<file path="src/rtl/serial_subtractor_pkg.sv">
// Shared definitions for the bit-serial subtractor: FSM state encoding.
package serial_subtractor_pkg;

  typedef enum logic [1:0] {
    ST_IDLE = 2'd0,
    ST_RUN  = 2'd1,
    ST_DONE = 2'd2
  } state_e;

endpackage

</file>
<file path="src/rtl/serial_subtractor_full_sub_cell.sv">
// One-bit full subtractor built from two cascaded half-subtractor stages.
module half_sub (
  input  logic x,
  input  logic y,
  output logic d,
  output logic bo
);
  assign d  = x ^ y;
  assign bo = ~x & y;
endmodule

module full_sub_cell (
  input  logic x,
  input  logic y,
  input  logic bi,
  output logic d,
  output logic bo
);
  logic d1, b1, b2;

  half_sub u_hs0 (.x(x),  .y(y),  .d(d1), .bo(b1));
  half_sub u_hs1 (.x(d1), .y(bi), .d(d),  .bo(b2));

  // At most one stage can borrow, so OR merges them.
  assign bo = b1 | b2;
endmodule

</file>
<file path="src/rtl/serial_subtractor.sv">
// Bit-serial N-bit subtractor: diff = a - b - bin, one bit per clock, LSB first.
module serial_subtractor
  import serial_subtractor_pkg::*;
#(
  parameter int N     = 8,
  parameter int CNT_W = 6
) (
  input  logic         clk,
  input  logic         rst,
  input  logic         start,
  input  logic [N-1:0] a,
  input  logic [N-1:0] b,
  input  logic         bin,
  output logic         busy,
  output logic         done,
  output logic [N-1:0] diff,
  output logic         bout
);

  state_e             state, state_nxt;
  logic [N-1:0]       a_sh, b_sh, diff_sh, diff_nxt;
  logic               brw;
  logic [CNT_W-1:0]   cnt;
  logic               d, bo, last;

  full_sub_cell u_cell (
    .x  (a_sh[0]),
    .y  (b_sh[0]),
    .bi (brw),
    .d  (d),
    .bo (bo)
  );

  assign last     = (cnt == CNT_W'(N - 1));
  // New bit enters at the MSB so after N shifts bit 0 lands at the LSB.
  assign diff_nxt = (diff_sh >> 1) | (N'(d) << (N - 1));

  always_comb begin
    state_nxt = state;
    case (state)
      ST_IDLE: if (start) state_nxt = ST_RUN;
      ST_RUN:  if (last)  state_nxt = ST_DONE;
      ST_DONE: state_nxt = ST_IDLE;
      default: state_nxt = ST_IDLE;
    endcase
  end

  always_ff @(posedge clk) begin
    if (rst) begin
      state   <= ST_IDLE;
      a_sh    <= '0;
      b_sh    <= '0;
      diff_sh <= '0;
      brw     <= 1'b0;
      cnt     <= '0;
      busy    <= 1'b0;
      done    <= 1'b0;
      diff    <= '0;
      bout    <= 1'b0;
    end else begin
      state <= state_nxt;
      busy  <= (state_nxt != ST_IDLE);
      done  <= 1'b0;
      case (state)
        ST_IDLE: if (start) begin
          a_sh    <= a;
          b_sh    <= b;
          brw     <= bin;
          cnt     <= '0;
          diff_sh <= '0;
        end
        ST_RUN: begin
          a_sh    <= a_sh >> 1;
          b_sh    <= b_sh >> 1;
          diff_sh <= diff_nxt;
          brw     <= bo;
          cnt     <= cnt + 1'b1;
          // Publish on the final bit so results are already valid while DONE.
          if (last) begin
            done <= 1'b1;
            diff <= diff_nxt;
            bout <= bo;
          end
        end
        default: ;
      endcase
    end
  end

endmodule

</file>
<file path="config.mk">
export PLATFORM = asap7
export DESIGN_NAME = serial_subtractor
export DESIGN_NICKNAME = d
export VERILOG_FILES = /design/src/rtl/serial_subtractor_pkg.sv /design/src/rtl/serial_subtractor_full_sub_cell.sv /design/src/rtl/serial_subtractor.sv
export SDC_FILE = /design/constraint.sdc
export NUM_CORES = 1
export LEC_CHECK = 0
export BUFFER_PORTS_ARGS = -buffer_cell BUFx2_ASAP7_75t_R
export CAP_MARGIN = 20
export CORE_AREA = 1 1 8.3 8.5
export CORNER = BC
export DETAILED_ROUTE_END_ITERATION = 7
export DIE_AREA = 0 0 9.3 9.5
export PLACE_DENSITY_LB_ADDON = 0.12
export SETUP_SLACK_MARGIN = 5.0
export SYNTH_ARGS = -nofsm -noshare
export SYNTH_HDL_FRONTEND = slang
export SYNTH_SLANG_ARGS = --single-unit
export TNS_END_PERCENT = 1
</file>
<file path="constraint.sdc">
# times in ps, capacitances in fF
create_clock -name clk -period 368 [get_ports clk]
set_clock_uncertainty 5 [all_clocks]
set_input_delay 18.4 -clock clk [delete_from_list [all_inputs] [get_ports clk]]
set_output_delay 18.4 -clock clk [all_outputs]
set_load 5 [all_outputs]
</file>
==> run_results.csv, run 1 <==
group,metric,value,unit
worst_setup_path,crit_fanout,22,
place,pre_cts_slack,150,ps
clock_tree,cts_root_buffer,"BUFx2",
synth,syn_nets,231,
job,maxCapViolCount,0,
drt,drt_iter0_markers,54,
worst_setup_path,arrival,245,ps
drt,vias,1878,
run_status,status,"finished clean",
finish,nNetsFinal,257,
worst_setup_path,reg2reg_depth,4,
timing,setup_viol,0,
synth,synth_comb_area_leader,"compound AO/OA/AOI/OAI gates",
drt,wire_per_inst,1.59,um
clock_tree,insertion_delay,40,ps
power_and_ir_drop,ir_drop,2020,uV
synth,synth_compound_area_share,28.0,%
synth,synth_fa_ha_area_share,0.721,%
grt,grt_pass1_wl,776,um
timing,timing.final.ws_setup,148,ps
clock_tree,postCtsSetupBuffers,0,
drt,first_pass_iters,4,
worst_setup_path,cp-endpoint,"cnt[5]",
floorplan,die_area,88.4,um2
worst_setup_path,start_kind,"register",
drt,via_per_inst,6.48,
clock_tree,htreeDepth,2,
synth,yosys.area_share.simple,14.8,%
synth,syn_inst,210,
grt,grt_overflow,0,
synth,syn_avg_cell_area,0.135,um2
floorplan,pin_count,31,
grt,grt_pass1_vias,1791,
clock_tree,cts.clk_slew.worst_paths,28,ps
worst_setup_path,timing.rr.end,"cnt[5]",
synth,synth_top_area_share,44.3,%
timing,slew_headroom,63.6,%
finish,area_growth,11.2,%
timing,rsz0062_at_grt,"no",
timing,setup_tns,0,ps
worst_setup_path,rr_startpoint,"state[1]",
grt,grt_usage,6.78,%
power_and_ir_drop,powerDensity,9890,nW/um2
worst_setup_path,startpoint,"state[1]",
clock_tree,cts_tree,"done",
timing,hold_viol_final,0,
floorplan,coreArea,52.8,um2
timing,max_freq,4540,MHz
synth,ys_ff_latch,43,
clock_tree,cts_made_buffers,5,
synth,synthesis.area,28.3,um2
drt,drc_errors,0,
floorplan,die_y,9.50,um
place,place_congestion,0.544,
place,dp_hpwl,320,um
timing,tightestPinTransition,117,ps
timing,min_period_over_period,59.8,%
worst_setup_path,r2r_slack,148,ps
synth,synthDistinctLibCells,28,
power_and_ir_drop,p_leak,0.0170,uW
timing,slew_violations,0,
grt,grt_max_degree,24,
place,portBuffers,30,
worst_setup_path,path_class,"reg2reg",
drt,ant_nets,0,
worst_setup_path,worstSetupEndpointType,"register",
worst_setup_path,cp_data_required_time,392,ps
synth,ys_top_cells_by_area,"DFFHQNx1, INVx1, AO221x1",
finish,n_fill_cell,276,
floorplan,num_rows,27,
synth,synth_seq_area_share,44.3,%
drt,wl,462,um
synth,synth-xor-area-share,0,%
finish,antenna_cells,0,
hold_path,hold_class,"in2reg",
clock_tree,clockBufferDepth,2,
floorplan,die_width,9.30,um
finish,layout-drive-gt1-share,30.5,%
synth,yosysTopAreaCell,"DFFHQNx1",
synth,yosysWarnings,1,
timing,layout_min_cycle_time,220,ps
clock_tree,cts.sinks,43,
floorplan,start_util,53.7,%
==> power breakdown <==
group	internal (uW)	switching (uW)	leakage [uW]
sequential	184	6.27	0.00700
clock	23.5	56.1	0.000310
combinational	19.4	22.2	0.00973
==> flip-flops by register name (all words and copies together) (netlist names) <==
name	cells
diff_sh	7
state	2
cnt	6
busy	1
done	1
bout	1
a_sh	8
diff	8
brw	1
b_sh	8
==> cell families (layout without fill, tap and decap cells) <==
kind of cell	after synthesis	after routing
adder cells (fa/ha/maj)	1	1
AND/OR/NAND/NOR	44	44
AO/OA/AOI/OAI	60	60
buffers and inverters	62	88
flip-flops	43	43
==> synthesized netlist by cell type, drive strengths merged <==
library cell	instances
OA21	3
OR3	4
AO221	12
OAI22	8
OR4	3
AND3	4
AND4	1
AOI21	1
NOR2	2
OAI21	4
AO21	3
AO22	11
DFFHQN	43
AO32	2
AOI211	2
OA211	11
AND2	13
BUF	15
AOI221	2
AND5	1
INV	47
FA	1
NAND2	14
OR2	1
NOR3	1
OA22	1
==> placed cells by master, fill, tap and decap left out <==
| cell | Yosys | layout |
|---|---|---|
| AND2x2 | 13 | 13 |
| AND3x1 | 4 | 4 |
| AND4x1 | 1 | 1 |
| AND5x2 | 1 | 1 |
| AO21x1 | 3 | 3 |
| AO221x1 | 12 | 12 |
| AO22x1 | 11 | 11 |
| AO32x1 | 2 | 2 |
| AOI211x1 | 2 | 2 |
| AOI21x1 | 1 | 1 |
| AOI221x1 | 2 | 2 |
| BUFx2 | 11 | 40 |
| DFFHQNx1 | 43 | 43 |
| FAx1 | 1 | 1 |
| INVx1 | 46 | 46 |
| INVx3 | 1 | 2 |
| NAND2x1 | 14 | 14 |
| NOR2x1 | 2 | 2 |
| NOR3x1 | 1 | 1 |
| OA211x2 | 11 | 11 |
| OA21x2 | 3 | 3 |
| OA22x2 | 1 | 1 |
| OAI21x1 | 4 | 4 |
| OAI22x1 | 8 | 8 |
| OR2x2 | 1 | 1 |
| OR3x1 | 4 | 4 |
| OR4x1 | 3 | 3 |
==> worst max-delay path: stages (launching register included) <==
cell and delay (ps):
DFFHQNx1 89, INVx1 36, OR4x1 40, OR4x1 31, OAI21x1 7
==> stage by stage <==
stage | hold slack (ps) | utilization [%] | total power [uW] | cells | instance area [um2]
5_1_grt | 0.750 | 59.7 | 320 | 290 | 31.5
6_report | 2.80 | 59.7 | 312 | 290 | 31.5
3_5_place_dp | 34.6 | 58.2 | 238 | 279 | 30.7
2_1_floorplan | 17.0 | - | 233 | 210 | 28.3
4_1_cts | 0.0956 | 59.5 | 312 | 288 | 31.4
3_3_place_gp | 35.2 | 58.2 | 238 | 279 | 30.7
==> worst min path at each step <==
stage,startpoint,end,slack [ps],cells past startpoint
after global routing,b[6],b_sh[6],0.7,4
after detailed placement,a_sh[6],a_sh[6],35,1
after global placement,a_sh[6],a_sh[6],35,1
final,b[6],b_sh[6],3,4
after CTS,a[7],a_sh[7],0.1,3
after floorplan,rst,state[0],17,2
==> final cells by class <==
class | instances | area [um2] | share of cell area (%)
timing repair buffer | 34 | 2.48 | 7.87
sequential | 43 | 12.5 | 39.8
inverter | 47 | 2.08 | 6.62
tap | 54 | 1.57 | 5.00
clock buffer | 6 | 0.437 | 1.39
multi-input combinational | 105 | 12.3 | 39.1
clock inverter | 1 | 0.0729 | 0.231
==> layer usage <==
| layer | up-vias | GRT usage (%) | wire length (um) |
|---|---|---|---|
| M2 | 1004 | 15.4 | 194 |
| M3 | 84 | 12.6 | 217 |
| M5 | 0 | 2.84 | 22 |
| M4 | 29 | 2.34 | 28 |
| M7 | - | 0 | 0 |
| M1 | 761 | - | - |
| M6 | 0 | 0 | 0 |
==> what timing repair did <==
| item | in CTS | in global routing |
|---|---|---|
| endpoints found under the setup margin | 0 | 0 |
| resized for setup | 0 | 0 |
| endpoints found under the hold margin | 2 | 2 |
| hold buffers | 2 | 2 |
No activity file was read; power rests on OpenSTA's default activity.
==> run 2: changes to the inputs <==
clock period = 220 ps   (was 368 ps; I/O delays follow)
==> run 2 against run 1 <==
Clock power rose by 110%; largest cell class unchanged; core utilization rose by 1.5 points; fmax up 18%; register-to-register slack worse by 120 ps; routed wire length is 0.22% higher; die area is the same.
==> run_results.csv, run 2 (synthesized netlist as in run 1, its figures left out) <==
group,metric,value,unit
clock_tree,cts_root_buffer,"BUFx2",
drt,first_pass_iters,3,
timing,rsz0062_at_grt,"no",
timing,setup_viol,0,
timing,tightestPinTransition,99.6,ps
finish,nNetsFinal,264,
place,place_congestion,0.574,
worst_setup_path,r2r_slack,33,ps
clock_tree,insertion_delay,39,ps
timing,layout_min_cycle_time,187,ps
power_and_ir_drop,p_total,555,uW
worst_setup_path,cp_data_required_time,247,ps
finish,reg_top3,"a_sh (8), b_sh (8), diff (8)",
finish,utilization,61.2,%
finish,final_design_area_no_fill,32.3,um2
worst_setup_path,arrival,215,ps
worst_setup_path,worstSetupEndpointType,"register",
worst_setup_path,cpMaxStageDelayCell,"DFFHQNx1",
clock_tree,cts_made_buffers,5,
place,dp_cells,283,
place,portBuffers,30,
floorplan,num_rows,27,
finish,antenna_cells,0,
floorplan,die_area,88.4,um2
grt,grt_usage,6.77,%
clock_tree,htreeDepth,2,
power_and_ir_drop,p_sw_share,25.3,%
clock_tree,cts_tree,"done",
power_and_ir_drop,seqPwrFrac,57.1,%
drt,drt_iter0_markers,83,
clock_tree,ctsResizeCount,0,
finish,layout_commonest_cell,"INVx1",
hold_path,hold_class,"in2reg",
finish,final_cell_mix,"INVx1, DFFHQNx1, BUFx2",
drt,wl,463,um
floorplan,pin_count,31,
drt,drc_errors,0,
timing,slew_headroom,68.9,%
run_status,status,"finished clean",
timing,max_freq,5340,MHz
drt,via_per_inst,6.36,
floorplan,coreArea,52.8,um2
finish,area_growth,13.9,%
power_and_ir_drop,comb_power_share,13.2,%
power_and_ir_drop,p_int,415,uW
drt,ant_nets,0,
floorplan,die_y,9.50,um
worst_setup_path,start_kind,"register",
drt,vias,1889,
clock_tree,postCtsSetupBuffers,0,
grt,grt_overflow,0,
clock_tree,clockBufferDepth,2,
floorplan,start_util,53.7,%
grt,grt_max_degree,23,
power_and_ir_drop,clkPwrFrac,29.6,%
place,dp_hpwl,326,um
power_and_ir_drop,ir_drop,4180,uV
worst_setup_path,crit_fanout,10,
power_and_ir_drop,switchingPower,140,uW
power_and_ir_drop,p_leak,0.0179,uW
drt,wire_per_inst,1.56,um
place,place_area,31.1,um2
timing,hold_viol_final,0,
grt,grt_pass1_wl,767,um
worst_setup_path,crit_chain,"BUFx3 > OA21x2 > OA211x2 > AOI211x1 > BUFx2",
finish,fin_cells,297,
clock_tree,cts.clk_slew.worst_paths,27,ps
power_and_ir_drop,powerDensity,17200,nW/um2
finish,layout-drive-gt1-share,32.5,%
timing,min_period_over_period,85.2,%
grt,grt_pass1_vias,1821,
floorplan,die_width,9.30,um
timing,setup_tns,0,ps
clock_tree,cts.sinks,43,
job,maxCapViolCount,0,
worst_setup_path,max_stage_delay,54,ps
worst_setup_path,path_class,"reg2reg",
timing,slew_violations,0,
[run 2: path summary, 6_finish.rpt]
path | endpoint | cells after the start | from
min | b_sh[5] | 5 | b[5]
max | a_sh[6] | 5 | state[1]
min reg2reg | a_sh[1] | 1 | a_sh[1]
max reg2reg | a_sh[6] | 5 | state[1]
[run 2: timing repair]
action / 4_1_cts / 5_1_grt
endpoints found under the setup margin: 0 / 0
endpoints found under the hold margin: 6 / 1
hold buffers: 6 / 1
[run 2: final cells by class]
cell class,count,area [um2]
clock buffers,7,0.714
fillers,288,20.5
inverters,47,2.08
multi-input cells,105,12.3
flip-flops and latches,43,12.5
well taps,54,1.57
repair buffers,41,3.05
[run 2: power groups by stage]
stage / logic [uW] / clock network (uW) / registers [uW]
3_3_place_gp: 69.8 / 0 / 329
5_1_grt: 77.2 / 175 / 318
3_5_place_dp: 70.5 / 0 / 329
6_report: 73.6 / 164 / 317
4_1_cts: 73.4 / 166 / 317
2_1_floorplan: 63.1 / 0 / 326
[run 2: metal layers]
metal	track usage (%)	up-vias	wire length, um
M1	-	775	-
M2	14.6	992	185
M3	13.0	97	216
M4	2.39	25	35
M5	3.04	0	25
M6	0	0	0
M7	0	-	0
[run 2: metrics by stage]
stage                     hold WS [ps]  setup slack, ps
after floorplan                   9.60             54.0
after global placement            35.1             39.3
after detailed placement          35.1             37.9
after CTS                       0.0169             34.1
after global routing             0.129             28.7
final                             1.88             32.7
[run 2: critical path, delay by kind of cell (launching register included)]
| family | cells | cell delay, ps |
|---|---|---|
| flops | 1 | 54 |
| compound gates | 3 | 76 |
| buf+inv | 2 | 42 |
==> run 3: changes to the inputs <==
PLACE_DENSITY = 0.78   (was unset)
PLACE_DENSITY_LB_ADDON = unset   (was 0.12)
==> run 3 against run 2 <==
Count of clock-buffer cells in the layout down 1; largest cell class unchanged; largest power group unchanged; design area down 0.14%; sequential share of layout area up 0.053 points; non-clock buffer count up 2; clock power down 20%; highest routed layer unchanged; core utilization down 0.083 points; sequential power about the same; fmax up 1.1%; combinational power up 0.5%; die area unchanged; first-iteration DRC count up 1.2%; hold slack worse by 0.43 ps.
==> run_results.csv, run 3 (synthesized netlist as in run 1, its figures left out) <==
group,metric,value,unit
drt,drt_iter0_markers,84,
grt,grt_pass1_vias,1763,
finish,layout_commonest_cell,"INVx1",
timing,rsz0062_at_grt,"no",
drt,ant_nets,0,
drt,wire_per_inst,1.48,um
timing,slew_headroom,69.7,%
drt,drc_errors,0,
timing,layout_min_cycle_time,185,ps
timing,tightestPinTransition,96.8,ps
power_and_ir_drop,comb_power_share,14.1,%
power_and_ir_drop,switchingPower,141,uW
power_and_ir_drop,clkPwrFrac,25.2,%
power_and_ir_drop,ir_drop,2770,uV
clock_tree,insertion_delay,40,ps
clock_tree,postCtsSetupBuffers,0,
clock_tree,cts.sinks,43,
worst_setup_path,cp_data_required_time,256,ps
timing,slew_violations,0,
clock_tree,cts_tree,"done",
drt,first_pass_iters,4,
clock_tree,htreeDepth,2,
floorplan,num_rows,27,
clock_tree,cts_made_buffers,5,
drt,vias,1889,
clock_tree,cts_root_buffer,"BUFx2",
finish,reg_top3,"a_sh (8), b_sh (8), diff (8)",
finish,n_fill_cell,285,
finish,final_design_area_no_fill,32.2,um2
finish,fin_cells,299,
power_and_ir_drop,powerDensity,16200,nW/um2
place,place_area,31.1,um2
timing,hold_viol_final,0,
hold_path,hold_depth,5,
power_and_ir_drop,p_int,383,uW
drt,wl,443,um
power_and_ir_drop,seqPwrFrac,60.6,%
finish,final_cell_mix,"INVx1, BUFx2, DFFHQNx1",
place,dp_hpwl,311,um
timing,setup_viol,0,
drt,via_per_inst,6.32,
grt,grt_pass1_wl,751,um
place,portBuffers,30,
floorplan,pin_count,31,
worst_setup_path,path_class,"reg2reg",
hold_path,hold_class,"in2reg",
worst_setup_path,start_kind,"register",
clock_tree,clockBufferDepth,2,
finish,nNetsFinal,266,
floorplan,die_width,9.30,um
finish,layout-drive-gt1-share,33.1,%
grt,grt_max_degree,23,
worst_setup_path,worstSetupEndpointType,"register",
finish,antenna_cells,0,
run_status,status,"finished clean",
job,maxCapViolCount,0,
clock_tree,ctsResizeCount,0,
finish,multiInputGateArea,12.3,um2
power_and_ir_drop,p_total,523,uW
floorplan,start_util,53.7,%
floorplan,die_area,88.4,um2
finish,regArea,12.5,um2
place,dp_cells,284,
power_and_ir_drop,p_sw_share,26.9,%
floorplan,coreArea,52.8,um2
worst_setup_path,reg2reg_depth,4,
clock_tree,cts.clk_slew.worst_paths,27,ps
timing,min_period_over_period,84.2,%
clock_tree,hold_buffers,7,
timing,timing.final.ws_setup,34.7,ps
place,pre_cts_slack,37.4,ps
worst_setup_path,crit_fanout,13,
floorplan,die_y,9.50,um
grt,grt_usage,6.63,%
grt,grt_overflow,0,
place,place_congestion,0.519,
timing,max_freq,5400,MHz
power_and_ir_drop,p_leak,0.0177,uW
finish,area_growth,13.8,%
worst_setup_path,arrival,221,ps
timing,setup_tns,0,ps
run 3: cell types whose count changed in the layout (fill, tap and decap cells not counted):
cell / before / now
BUFx2: 42 / 44
BUFx12: 1 / 0
BUFx4f: 1 / 0
INVx3: 1 / 2
BUFx3: 4 / 5
run 3: layout make-up:
class / count / area share, %
clock buffer: 6 / 1.36
clock inverter: 1 / 0.226
inverter: 47 / 6.47
multi-input combinational: 105 / 38.2
sequential: 43 / 38.9
tap: 54 / 4.88
timing repair buffer: 43 / 9.95
run 3: power by group through the flow:
| stage | clock (uW) | sequential [uW] | combinational (uW) |
|---|---|---|---|
| after global routing | 141 | 318 | 77.8 |
| final | 132 | 317 | 74.0 |
| after detailed placement | 0 | 329 | 70.6 |
| after CTS | 135 | 317 | 73.6 |
| after floorplan | 0 | 326 | 63.1 |
| after global placement | 0 | 329 | 70.3 |
run 3: worst paths after layout:
kind | startpoint | end | slack, ps
worst max-delay path | state[1] | a_sh[6] | 35
worst min-delay path | a[2] | a_sh[2] | 1
worst max register to register | state[1] | a_sh[6] | 35
worst min register to register | a_sh[1] | a_sh[1] | 39
run 3: worst max-delay path: stages (launching register included):
cell and delay, ps:
DFFHQNx1 67, NAND2x1 56, OA211x2 32, AOI211x1 8, BUFx2 17
run 3: stage by stage:
step / utilization, % / hold slack [ps]
final: 61.1 / 1.45
after global routing: 61.1 / 1.02
after CTS: 61.0 / 0.136
after detailed placement: 59.0 / 34.7
after global placement: 59.0 / 34.5
after floorplan: - / 9.60
run 3: metal layers:
layer | wire [um] | GRT usage [%] | part of all wire [%]
M6 | 0 | 0 | 0
M4 | 29 | 2.11 | 6.5
M5 | 26 | 3.33 | 5.9
M7 | 0 | 0 | 0
M3 | 209 | 12.3 | 47
M2 | 178 | 14.8 | 40
